$ cat config.mk
export PLATFORM = ihp-sg13g2
export DESIGN_NAME = hnoc_rr_arbiter
export DESIGN_NICKNAME = d
export VERILOG_FILES = /design/src/rtl/hnoc_rr_arbiter.sv
export SDC_FILE = /design/constraint.sdc
export NUM_CORES = 1
export LEC_CHECK = 0
export BUFFER_PORTS_ARGS = -buffer_cell sg13g2_buf_4
export CELL_PAD_IN_SITES_DETAIL_PLACEMENT = 0
export CELL_PAD_IN_SITES_GLOBAL_PLACEMENT = 2
export CORE_MARGIN = 25
export CORE_UTILIZATION = 29
export DETAILED_ROUTE_END_ITERATION = 7
export PLACE_DENSITY = 0.9
export SYNTH_ARGS = -nofsm -noshare
export SYNTH_HDL_FRONTEND = slang
export SYNTH_SLANG_ARGS = --single-unit
$ cat constraint.sdc
create_clock -name i_clk -period 1.5 [get_ports i_clk]
set_input_delay 0.15 -clock i_clk [delete_from_list [all_inputs] [get_ports i_clk]]
set_output_delay 0.15 -clock i_clk [all_outputs]
set_load 0.005 [all_outputs]
$ cat src/rtl/hnoc_rr_arbiter.sv
// rtl/hnoc_rr_arbiter.sv - four-requester round-robin flit arbiter with burst lock and registered output stage
module hnoc_rr_arbiter #(
    parameter int DataWidth = 32,
    parameter int AddrWidth = 2,
    parameter int numReq    = 4,
    parameter int IdWidth   = 2,
    parameter int MaxBurst  = 1
) (
    input  logic                                        i_clk,
    input  logic                                        i_reset,
    input  logic [numReq*(DataWidth+AddrWidth)-1:0]     i_req_data,
    input  logic [numReq-1:0]                           i_req_valid,
    output logic [numReq-1:0]                           o_req_ready,
    output logic [DataWidth+AddrWidth-1:0]              o_data,
    output logic                                        o_data_valid,
    input  logic                                        i_data_ready,
    output logic [IdWidth-1:0]                          o_grant_id
);

    localparam int W = DataWidth + AddrWidth;
    localparam logic [3:0] MAX_BURST = 4'(MaxBurst);
    localparam logic [IdWidth-1:0] LAST_REQ = IdWidth'(numReq - 1);

    logic [IdWidth-1:0] owner;
    logic [3:0]         cnt;
    logic [IdWidth-1:0] sel;
    logic               free;
    logic               any_valid;
    logic               lock;
    logic               accept;
    logic [W-1:0]       flits [numReq];

    assign free      = !o_data_valid || i_data_ready;
    assign any_valid = |i_req_valid;
    assign accept    = free && any_valid;
    assign lock      = (cnt < MAX_BURST) && i_req_valid[owner] && (cnt != 4'd0);

    always_comb begin
        for (int k = 0; k < numReq; k++) begin
            flits[k] = i_req_data[k*W +: W];
        end
    end

    // Search starts just past the owner and wraps so the owner is considered last.
    always_comb begin
        logic               found;
        logic [IdWidth-1:0] cand;
        int                 idx;
        sel   = owner;
        found = 1'b0;
        cand  = '0;
        idx   = 0;
        if (!lock) begin
            for (int i = 1; i <= numReq; i++) begin
                idx  = (int'(owner) + i) % numReq;
                cand = IdWidth'(idx);
                if (!found && i_req_valid[cand]) begin
                    sel   = cand;
                    found = 1'b1;
                end
            end
        end
    end

    always_comb begin
        o_req_ready = '0;
        if (accept && !i_reset) begin
            o_req_ready[sel] = 1'b1;
        end
    end

    always_ff @(posedge i_clk or posedge i_reset) begin
        if (i_reset) begin
            o_data       <= '0;
            o_data_valid <= 1'b0;
            o_grant_id   <= '0;
            owner        <= LAST_REQ;
            cnt          <= 4'd0;
        end else if (accept) begin
            o_data       <= flits[sel];
            o_data_valid <= 1'b1;
            o_grant_id   <= sel;
            if (lock) begin
                cnt <= cnt + 4'd1;
            end else begin
                owner <= sel;
                cnt   <= 4'd1;
            end
        end else if (free) begin
            // Idle link: drop the stage and release any burst lock.
            o_data_valid <= 1'b0;
            cnt          <= 4'd0;
        end
    end

endmodule

==> results of run 1 <==
-- report_power, final --
part / switching (mW) / internal, mW
combinational: 1.04 / 1.04
clock: 0.310 / 0.443
sequential: 0.150 / 1.80
total: 1.50 / 3.28
-- final timing paths --
kind | start | to
worst min-delay path | i_req_data[65] | o_data[31]$_DFFE_PP0P_
worst max-delay path | owner[1]$_DFFE_PP1P_ | o_req_ready[3]
max in group asynchronous | i_reset | o_data[26]$_DFFE_PP0P_
worst max register to register | owner[1]$_DFFE_PP1P_ | o_data[23]$_DFFE_PP0P_
min in group asynchronous | i_reset | o_data[14]$_DFFE_PP0P_
worst min register to register | o_data[5]$_DFFE_PP0P_ | o_data[5]$_DFFE_PP0P_
-- cells by family after synthesis --
logic type	share of synthesized area, %
muxes	0.515
buffers and inverters	14.5
DFF	27.1
AOI/OAI and AO/OA	19.6
and+or+nand+nor	38.4
-- flip-flops by register name, summed over array words and instances, names as in the netlist --
signal / flops
owner: 2
o_grant_id: 2
o_data: 34
o_data_valid: 1
-- layout by cell type, fill, tap and decap left out, types with 14 or more instances in the layout --
cell             instances
sg13g2_a22oi_1          55
sg13g2_nor3_1           15
sg13g2_a21oi_1          22
sg13g2_inv_1            17
sg13g2_nand3_1          57
sg13g2_nand2_1          38
sg13g2_nand3b_1         16
sg13g2_a221oi_1         14
sg13g2_o21ai_1          39
sg13g2_and2_1           40
sg13g2_buf_4           189
sg13g2_nand2b_1         24
sg13g2_dfrbpq_1         38
sg13g2_buf_1            82
sg13g2_nor2b_1          24
sg13g2_nand4_1          48
-- Yosys cell counts, types with 19 or more instances --
cell type	count
sg13g2_nand2_1	38
sg13g2_o21ai_1	39
sg13g2_buf_1	21
sg13g2_nor2b_1	24
sg13g2_nand3_1	57
sg13g2_buf_2	19
sg13g2_nand2b_1	24
sg13g2_and2_1	41
sg13g2_nand4_1	48
sg13g2_dfrbpq_1	39
sg13g2_buf_8	19
sg13g2_a21oi_1	22
sg13g2_a22oi_1	55
-- layer usage --
layer | global-route usage (%) | vias up | routed length [um]
Metal4 | 0.209 | 0 | 847
Metal2 | 20.0 | 2258 | 13400
Metal1 | - | 2457 | -
Metal5 | 0 | - | 0
Metal3 | 11.8 | 136 | 10700
-- area by class of cell --
cell class	instances	area share, %
flip-flops and latches	39	19.5
clock buffers	9	2.16
multi-input cells	419	42.1
inverters	16	0.887
repair buffers	282	35.3
clock inverters	1	0.0555
-- what timing repair did --
action / CTS / global route
gates resized for setup: 0 / 6
endpoints found under the hold margin: 0 / 0
cloned: 0 / 0
pin swaps: 1 / 0
setup buffers: 3 / 0
endpoints found under the setup margin: 1 / 15
-- stage by stage --
stage	util [%]	hold slack, ps	cell area (um^2)	cells
2_1_floorplan	-	282	7050	544
3_3_place_gp	40.7	291	9550	753
3_5_place_dp	40.7	293	9550	753
4_1_cts	41.8	197	9800	766
5_1_grt	41.9	204	9820	766
6_report	41.9	209	9820	766
-- critical path: cells and delay by family (launching register included) --
kind | cells | cell delay (ps)
DFF | 1 | 240
AOI/OAI and AO/OA | 1 | 140
and+or+nand+nor | 3 | 320
buffers and inverters | 3 | 410
==> flow_results.org, run 1 <==
** Critical path
- Arrival time at the worst endpoint :: 1280 ps
- Walking the worst path, the cells encountered are buf_1 -> nand3_1 -> buf_2 -> and3_1 -> a22oi_1 -> nor3_2 -> buf_4.
- Crit path required time :: 1350 ps
- The critical path is of the reg2out type.
- Depth of the worst register-to-register path :: 7
- Critical Path Start Type :: flop
- On the critical path, the stage with the largest delay is an instance of sg13g2_dfrbpq_1.
- The worst setup path is captured at an output port.
- On the worst path, the slowest cell contributes a delay of 240 ps.
- Of all nets on the critical path, the largest fanout is 8.
- Setup slack on the worst reg-to-reg path comes out at 110 ps.

** STA
- Tmin final :: 1430 ps
- Headroom to the max-slew limit came out at roughly 90%.
- For the pin with the worst max-slew slack, the measured transition is 250 ps.
- Max-fanout violation count :: 0
- Max-slew violation count :: 0
- The worst path meets setup with about 70 ps of slack.
- For the final routed database, the setup TNS stands at 0 ps.
- The number of hold-slack violations in the final timing report is 0.
- On the final layout, the worst clock skew is 4.48 ps.
- The final critical path takes up 95.3% of the cycle.
- Final number of setup-violating endpoints :: 0
- For this run, the top clock speed supported by timing is 0.699 GHz.

** Clocking
- Depth of the CTS H-tree :: 3
- TritonCTS created 9 clock buffers.
- TritonCTS built the clock tree.
- Source-to-sink clock delay at the later pin of the worst-skew pair :: 170 ps
- Clock-pin slew on the worst setup and hold paths :: 30 ps
- In this run the deepest clock path goes through 2 buffers.
- In this run, post-CTS hold repair placed 0 buffers.
- Number of sinks on the clock net :: 39
- Cell at the root of the clock tree :: sg13g2_buf_8

** Floorplan
- around 180 I/O pins were placed.
- Initial cell density of the core :: 30.1%
- Die width :: 206 um
- FP Rows :: 40
- DIE AREA :: 42,400 um^2
- Overall die height :: 206 um
- Core area :: 23,400 um^2
- Tapcells inserted :: 0

** Synth
- Counting every instance in the synthesized netlist gives 544.
- Cell variety after synth :: 29
- Sequential cells were found to cover approximately 27% of the synthesized design area.
- Summed over all instances, the cell type with the most area after synthesis is sg13g2_dfrbpq_1.
- Number of nets produced by synthesis :: just under 700
- Ranked by total cell area, the synthesized netlist is headed by sg13g2_dfrbpq_1, sg13g2_a22oi_1, sg13g2_nand4_1.
- After synthesis, the largest area contributor takes up 27.1% of total cell area.
- Average cell area after synthesis :: 13.0 um^2
- Commonest register cell after synthesis :: sg13g2_dfrbpq_1
- Post-synthesis cell area :: 7050 um^2
- Number of warnings printed during yosys synthesis :: 1
- Counting flops and latches in the post-synthesis netlist gives 39.

** Pwr
- IR drop worst, VDD :: 10.7 mV
- PD cells :: 487 nW/um^2
- In this run the static leakage power is 917 nW.
- The design draws 4.78 mW.

** Placed design
- Detailed Place HPWL :: 21.4 mm
- Buffers on Ports :: 183
- Worst slack at placement :: 77.9 ps
- The congestion estimate from routability-driven global placement came to 0.574.

** Route
- The detailed router finished its first iteration with 411 violations.
- Dividing the detail-routed wire length by the instance count gives 32.7 um.
- In this run the remaining antenna-violating nets after routing total 0.
- Overall routed net length :: 25.0 mm
- In the routed layout, each cell is associated on average with a via count of 6.33.
- In the routed design, unresolved DRC markers number 0.
- DR pass1 iterations :: 4
- Across all layers, the routed design uses roughly 4,900 vias.

** Finish
- The repair_antennas step left the layout with diodes totalling 0.
- The post-route netlist has between 20 and 30% of its cells at a drive strength greater than 1.
- P&R area growth vs syn :: 39.2%
- The multi-input combinational cells in the finished layout cover a total of a little over 4000 um^2.
- The sequential cells in the finished layout cover a total of approximately 1900 um^2.
- After filler insertion, the fill cell instance count of the layout stands at 1,507.
- At the end of the flow, the number of nets in the layout was 910.

** GRT
- Leftover overflow at the end of global routing :: 0
- Entering global routing, the biggest net connects 9 pins.
- Global routing consumed, over all layers together, 7.78% of the routing resources.
- Vias in the first global route :: 5,037
- First-pass GRT wire length :: about 37 mm
- The initial antenna violation count was 0.

** Worst hold path
- Instance count along the most critical hold path :: 3
- Min-delay worst type :: in2reg

** Outcome
- The flow ran to the end, and the final reports show no timing, DRC or antenna violations.

** Job
- Max-cap violations in this run came to 0.
Power figures use the tool's default switching activity.
==> inputs of run 2 (changes only) <==
--- a/config.mk
+++ b/config.mk
@@ -5,7 +5,8 @@
 export SDC_FILE = /design/constraint.sdc
 export NUM_CORES = 1
 export LEC_CHECK = 0
-export BUFFER_PORTS_ARGS = -buffer_cell sg13g2_buf_4
+export ABC_CLOCK_PERIOD_IN_PS = 1500
+export BUFFER_PORTS_ARGS = -buffer_cell sg13g2_buf_1
 export CELL_PAD_IN_SITES_DETAIL_PLACEMENT = 0
 export CELL_PAD_IN_SITES_GLOBAL_PLACEMENT = 2
 export CORE_MARGIN = 25
==> flow_results.org, run 2 (synthesized netlist as in run 1, its figures left out) <==
** STA
- Static timing analysis puts the maximum clock frequency at 0.698 GHz.
- Of the available clock period, the critical path in the final layout requires 95.4%.
- Setup repair after global routing could not meet its margin everywhere.
- Tmin final :: 1430 ps
- The max-slew violation count came to 0.
- Final-report hold violation count :: 0
- Max-fanout violation count :: 0
- At the pin with the least slew margin, the transition time is 284 ps.
- Clock skew :: between 1.5 and 2 ps
- The worst pin sits at a relative slew slack of 88.7%.
- Setup violations remaining at the end of the flow were counted as 0.

** Finish
- Fill cell total of the finished layout :: roughly 1,600
- For this run, the share of the core covered by cells in the final layout is 36.6%.
- Antenna diode count :: 0
- Ranked by flip-flop count, first place goes to o_data.
- Leading cell type in the layout, fill and taps excluded :: sg13g2_buf_1
- Compared with the post-synthesis result, the final layout area differs by 21.7%.
- The top cell types in the final layout, fill and taps aside, are sg13g2_buf_1, sg13g2_nand3_1, sg13g2_a22oi_1.
- Cells with a size suffix above 1 make up under 10% of the layout.
- Regs by FF count :: o_data (34), o_grant_id (2), owner (2)
- The register with the most flip-flops in the layout has 34 of them.
- Net total in the final layout :: 911

** Route
- Post-route DRC violation count :: 0
- Number of DRC markers in iteration 0 :: approximately 410
- Total Metal4 wirelength after detailed routing :: approximately 950 um
- Metal2 layer wirelength in the final routing :: 13.1 mm
- DR pass1 iterations :: 5
- Dividing the detail-routed wire length by the instance count gives approximately 32 um.
- Summed over all nets, wire length on Metal3 after detailed routing comes to 10.3 mm.
- For this block, the via count after detailed routing is roughly 5,000.
- After detailed routing, the total wire length is 24.3 mm.
- Ratio of routed vias to standard cells :: 6.46
- Once detail routing completed, the nets flagged for antenna violations numbered 0.

** Floorplan
- The floorplan step defined a die boundary enclosing ~42,000 um^2.
- FP Rows :: 40
- Core area :: between 20,000 and 25,000 um^2
- Total I/O pin count :: 184
- Measured along the x axis, the die boundary spans 206 um.
- The die is around 210 um tall.
- The design received a total of 0 well taps at floorplan.
- Once the floorplan was initialized, standard cells occupied 30.1% of the core.

** Critical path
- Arrival time at the worst endpoint :: 1280 ps
- STA classifies the critical path startpoint as a flop.
- Maximum fanout along the worst path :: 8
- The worst setup path is captured at an output port.
- Crit path required time :: 1350 ps
- Type of the setup path with the least slack :: reg2out

** Worst hold path
- Min-delay worst type :: in2reg

** Pwr
- IR drop worst, VDD :: between 4 and 5 mV
- After layout, the design draws a total of 4.44 mW.
- Summed over all cells, the static leakage comes to 959 nW.
- PD cells :: slightly above 500 nW/um^2

** GRT
- The number of global-route vias before repair was a little under 5,000.
- Largest net degree at the start of global routing :: 9
- Global routing used roughly 7.6% of the available tracks across all layers.
- Busiest metal layer after global routing :: Metal2
- For this run the aggregate overflow at the end of global routing stands at 0.
- For this run, global-route usage on Metal4 was measured as 0.240%.
- For this run, global-route usage on Metal2 was measured as approximately a fifth.
- Global routing consumed, on the Metal3 layer, between 10 and 15% of the routing resources.
- Initial antenna violation count :: 0
- First-pass GRT wire length :: 36.1 mm

** Placed design
- GPL Wtd Cong :: approximately 0.58
- The count of buffers added on input and output ports is about 180.
- After legalization and detailed placement, the total HPWL measured between 20 and 25 mm.

** Clocking
- Clock tree from TritonCTS :: done
- Clock-pin slew was measured on the worst setup and hold paths at approximately 30 ps.
- Number of sinks on the clock net :: 39
- Source-to-sink clock delay at the later pin of the worst-skew pair :: around 180 ps
- Clock tree synthesis inserted a total of 9 buffers.
- The clock tree synthesis step divided the H-tree into 3 levels.
- CTS Buffer Depth :: 2
- In this run the clock root is driven by a sg13g2_buf_8.

** Job
- Max-cap viol count :: 0

** Outcome
- The flow ran to the end, and the final reports show no timing, DRC or antenna violations.
run 2: changes by cell type in the layout (fill, tap and decap cells not counted), sizes merged:
| cell | change |
|---|---|
| buf | +1 |
run 2: what timing repair did:
| item | CTS | global route |
|---|---|---|
| hold buffers | 0 | 0 |
| endpoints found under the setup margin | 2 | 17 |
| pin swaps | 1 | 3 |
| resized for setup | 4 | 6 |
| setup buffers | 2 | 2 |
run 2: path summary, 6_finish.rpt:
| kind | to | slack [ps] | cells past startpoint | startpoint |
|---|---|---|---|---|
| min in group asynchronous | o_data[12]$_DFFE_PP0P_ | 370 | 2 | i_reset |
| worst min register to register | o_data[23]$_DFFE_PP0P_ | 300 | 2 | o_data[23]$_DFFE_PP0P_ |
| max in group asynchronous | o_data[11]$_DFFE_PP0P_ | 680 | 4 | i_reset |
| worst max register to register | o_data[11]$_DFFE_PP0P_ | 120 | 9 | owner[1]$_DFFE_PP1P_ |
| worst min-delay path | o_data[33]$_DFFE_PP0P_ | 200 | 3 | i_req_data[67] |
| worst max-delay path | o_req_ready[3] | 70 | 6 | owner[0]$_DFFE_PP1P_ |
run 2: layout make-up:
class / instances / area [um^2] / area share, %
Clock buffer: 9 / 212 / 2.47
Clock inverter: 1 / 5.44 / 0.0634
Inverter: 16 / 87.1 / 1.02
Multi-Input combinational cell: 419 / 4120 / 48.0
Sequential cell: 39 / 1910 / 22.3
Timing Repair Buffer: 283 / 2240 / 26.1
run 2: worst max-delay path, cell delays in order (launching register included):
cell and delay (ps):
sg13g2_dfrbpq_2 220, sg13g2_buf_2 120, sg13g2_nor3_2 240, sg13g2_buf_4 210, sg13g2_a22oi_1 100, sg13g2_nor3_1 110
sg13g2_buf_1 110
run 2: power breakdown:
group	switching (mW)	total [mW]	internal, mW
logic	1.02	1.78	0.753
registers	0.135	1.93	1.80
clock network	0.292	0.735	0.442
total	1.45	4.44	2.99
run 2: metal layers:
layer / share of wire, % / up-vias
Metal1: - / 2457
Metal2: 54 / 2301
Metal3: 42 / 189
Metal4: 3.9 / 4
Metal5: 0.14 / -
run 2: per-stage QoR:
stage	TNS, ps	instance area [um^2]	cells	hold slack, ps	setup slack, ps
finish	0	8580	767	205	68.3
detailed placement	0	8310	753	290	34.2
global placement	0	8310	753	285	86.8
floorplan	0	7050	544	282	357
CTS	0	8550	765	190	21.2
global route	-46.0	8580	767	201	-44.6
==> inputs of run 3 (changes only) <==
--- a/config.mk
+++ b/config.mk
@@ -13,6 +13,7 @@
 export CORE_UTILIZATION = 29
 export DETAILED_ROUTE_END_ITERATION = 7
 export PLACE_DENSITY = 0.9
+export RECOVER_POWER = 100
 export SYNTH_ARGS = -nofsm -noshare
 export SYNTH_HDL_FRONTEND = slang
 export SYNTH_SLANG_ARGS = --single-unit
==> flow_results.org, run 3 (synthesized netlist as in run 1, its figures left out) <==
** STA
- Max-slew violation count :: 0
- Final-report hold violation count :: 0
- Hold slack :: 206 ps
- Tightest slew margin relative to the limit :: 89.2%
- Clock skew :: 2.20 ps
- For this run, the top clock speed supported by timing is around 0.7 GHz.
- After layout, the minimum clock period comes to 1430 ps.
- Max-fanout violation count :: 0
- At the pin with the least slew margin, the transition time is 271 ps.
- Final sum of negative setup slack :: 0 ps
- Period Utilization, post-route :: 95.3%
- Unrepaired setup endpoints after global routing :: true
- Final number of setup-violating endpoints :: 0

** Clocking
- The clock net in this run drives a total of 39 sinks.
- For the worst-skew pair, the clock arrives at the later sink with an insertion delay of around 180 ps.
- Clock-pin slew on the worst setup and hold paths :: 30 ps
- Counting the buffers created by CTS gives 9.
- Depth of the CTS H-tree :: 3
- TritonCTS built the clock tree.
- Cell at the root of the clock tree :: sg13g2_buf_8
- No sink is reached through more buffers than the 2 on the longest clock path.

** Route
- Ratio of routed vias to standard cells :: ~6.5
- Dividing the detail-routed wire length by the instance count gives 31.7 um.
- In the detailed route, the total length drawn on Metal3 is ~10 mm.
- For this block, the initial DRC count from the detailed router was 429.
- In this run the remaining antenna-violating nets after routing total 0.
- The routed design has 24.3 mm of wire.
- Total Metal4 wirelength after detailed routing :: 1.00 mm
- Across all layers, the routed design uses 4,958 vias.
- For this run, design rule violations remaining after detail routing come to 0.
- After detailed routing, the wire length on Metal2 is 13.1 mm.
- For this run, the detailed router's first-pass iteration total came to 5.

** Critical path
- Cell class contributing the biggest share of worst-path delay :: buffers and inverters
- Along the worst path, the maximum fanout reaches 8.
- Crit-path slowest cell :: sg13g2_dfrbpq_2
- Walking the worst path, the cells encountered are buf_2 -> nand3_1 -> buf_2 -> buf_2 -> and3_1 -> a22oi_1 -> nor3_1 -> buf_1.
- For this run, the slowest stage of the critical path takes 220 ps.
- Arrival time at the worst endpoint :: 1280 ps
- The worst setup path is of the reg2out kind.
- Crit path required time :: 1350 ps
- The most numerous cell type found on the critical path is sg13g2_buf_2.
- Critical path endpoint category :: output port
- Critical Path Start Type :: flop
- In this run the critical register-to-register path is captured at o_data[11]$_DFFE_PP0P_.
- The critical path contains buffers and inverters numbering 4 combined.
- Startpoint of the most critical setup path :: owner[0]$_DFFE_PP1P_
- Reg-to-reg slack, setup :: 110 ps
- Startpoint of the worst-slack reg-to-reg timing path :: owner[1]$_DFFE_PP1P_
- End of the critical path :: o_req_ready[3]
- Depth of the worst register-to-register path :: 9
- Number of cells on the critical path :: 8

** GRT
- The first global-routing pass estimated 36.1 mm of wire.
- The global routing stage identified its most utilized layer as Metal2.
- Global routing used 0.240% of the available Metal4 tracks.
- Summed over all layers, the global routing overflow is 0.
- Entering global routing, the biggest net connects 9 pins.
- Global routing used 7.57% of the available tracks across all layers.
- Initial antenna violation count :: 0
- The number of global-route vias before repair came to around 4,900.
- Global routing used between 10% and 20% of the available Metal2 tracks.
- Routing usage on Metal3 :: between 10% and 20%

** Placed design
- The wire-length estimate of the detail-placed layout is 20.9 mm.
- Buffers on Ports :: 183
- Summing all placed instances gives a cell area of 8310 um^2.
- GPL Wtd Cong :: 0.576

** Floorplan
- Initial cell density of the core :: 30.1%
- The die is 206 um wide.
- Tapcells inserted :: 0
- DIE AREA :: between 40,000 and 50,000 um^2
- After floorplanning, the core was divided into 40 placement rows.
- In this run the vertical extent of the chip is between 200 and 250 um.
- During I/O placement, the number of pins put on the boundary was 184.
- The region available for standard cell placement spans 23,400 um^2.

** Pwr
- The share of total power dissipated in combinational logic is approximately 40%.
- PD cells :: 518 nW/um^2
- Summed over all cells, the static leakage comes to 960 nW.
- IR drop worst, VDD :: 4.92 mV
- In this run, the clock network consumes between 10% and 20% of the power.
- Summed over all nets, the switching power comes to 1.45 mW.
- Net switching is about 33% of the power.
- Cell-internal power :: 2.99 mW
- In this run, flip-flops and latches consume 43.5% of the power.

** Finish
- Fill cell total of the finished layout :: 1,606
- The library cells used most frequently in the layout, excluding fill and tap cells, are sg13g2_buf_1, sg13g2_nand3_1, sg13g2_a22oi_1.
- More flip-flops sit in one register than any other, and that register is o_data.
- The repair_antennas step left the layout with diodes totalling 0.
- In the final layout, the share of cells above drive strength 1 is under 10%.
- The library cell used most frequently in the layout, excluding fill and tap cells, is sg13g2_buf_1.
- The register with the most flip-flops in the layout has 34 of them.
- Post-Layout Inst Area :: 8580 um^2
- P&R area growth vs syn :: 21.6%
- At the end of the flow, the number of nets in the layout was 911.
- In the final layout, the registers with the most flip-flops are o_data (34), o_grant_id (2), owner (2).

** Outcome
- Result of the run :: completed

** Job
- The tool flagged a number of max-cap violations equal to 0.

** Worst hold path
- The min-delay analysis places its worst path in the category in2reg.
[run 3: cell types whose count changed in the layout (fill, tap and decap cells not counted)]
cell          delta
sg13g2_buf_1     +1
sg13g2_buf_2     -1
[run 3: worst min-delay path, delay by kind of cell]
family          cells  cell delay [ps]
buf+inv             1               50
compound gates      2              150
[run 3: metal layers]
metal	share of wire [%]	vias to the layer above
Metal3	42	203
Metal2	54	2292
Metal1	-	2459
Metal5	0.15	-
Metal4	4.1	4
[run 3: how the worst min path moves through the flow]
stage | from | end | slack, ps | depth (start not counted)
detailed placement | o_data[23]$_DFFE_PP0P_ | o_data[23]$_DFFE_PP0P_ | 290 | 2
CTS | i_req_data[67] | o_data[33]$_DFFE_PP0P_ | 190 | 3
floorplan | o_data[0]$_DFFE_PP0P_ | o_data[0]$_DFFE_PP0P_ | 280 | 2
global route | i_req_data[35] | o_data[1]$_DFFE_PP0P_ | 200 | 3
finish | i_req_data[65] | o_data[31]$_DFFE_PP0P_ | 210 | 3
global placement | o_data[27]$_DFFE_PP0P_ | o_data[27]$_DFFE_PP0P_ | 280 | 2
[run 3: repair_timing]
action,CTS,global route
setup buffers,2,2
pin swaps,1,3
gates resized for setup,4,6
hold buffers,0,0
endpoints found under the setup margin,2,17
[run 3: layout make-up]
class	count	area [um^2]	share of cell area [%]
multi-input combinational	419	4120	48.1
timing repair buffer	283	2240	26.1
sequential	39	1910	22.3
clock buffer	9	212	2.47
inverter	16	87.1	1.02
clock inverter	1	5.44	0.0635
[run 3: power groups by stage]
stage / clock network (mW) / registers (mW) / logic [mW]
floorplan: 0 / 1.92 / 1.25
global placement: 0 / 1.93 / 1.72
detailed placement: 0 / 1.94 / 1.75
CTS: 0.744 / 1.93 / 1.76
global route: 0.780 / 1.96 / 1.97
finish: 0.737 / 1.93 / 1.78
[run 3: metrics by stage]
stage | worst slack (ps) | utilization [%] | instances | power [mW]
final | 70.9 | 36.6 | 767 | 4.45
after global routing | -44.6 | 36.6 | 767 | 4.71
after CTS | 21.2 | 36.5 | 765 | 4.43
after detailed placement | 34.2 | 35.4 | 753 | 3.68
after global placement | 86.8 | 35.4 | 753 | 3.65
after floorplan | 357 | - | 544 | 3.16
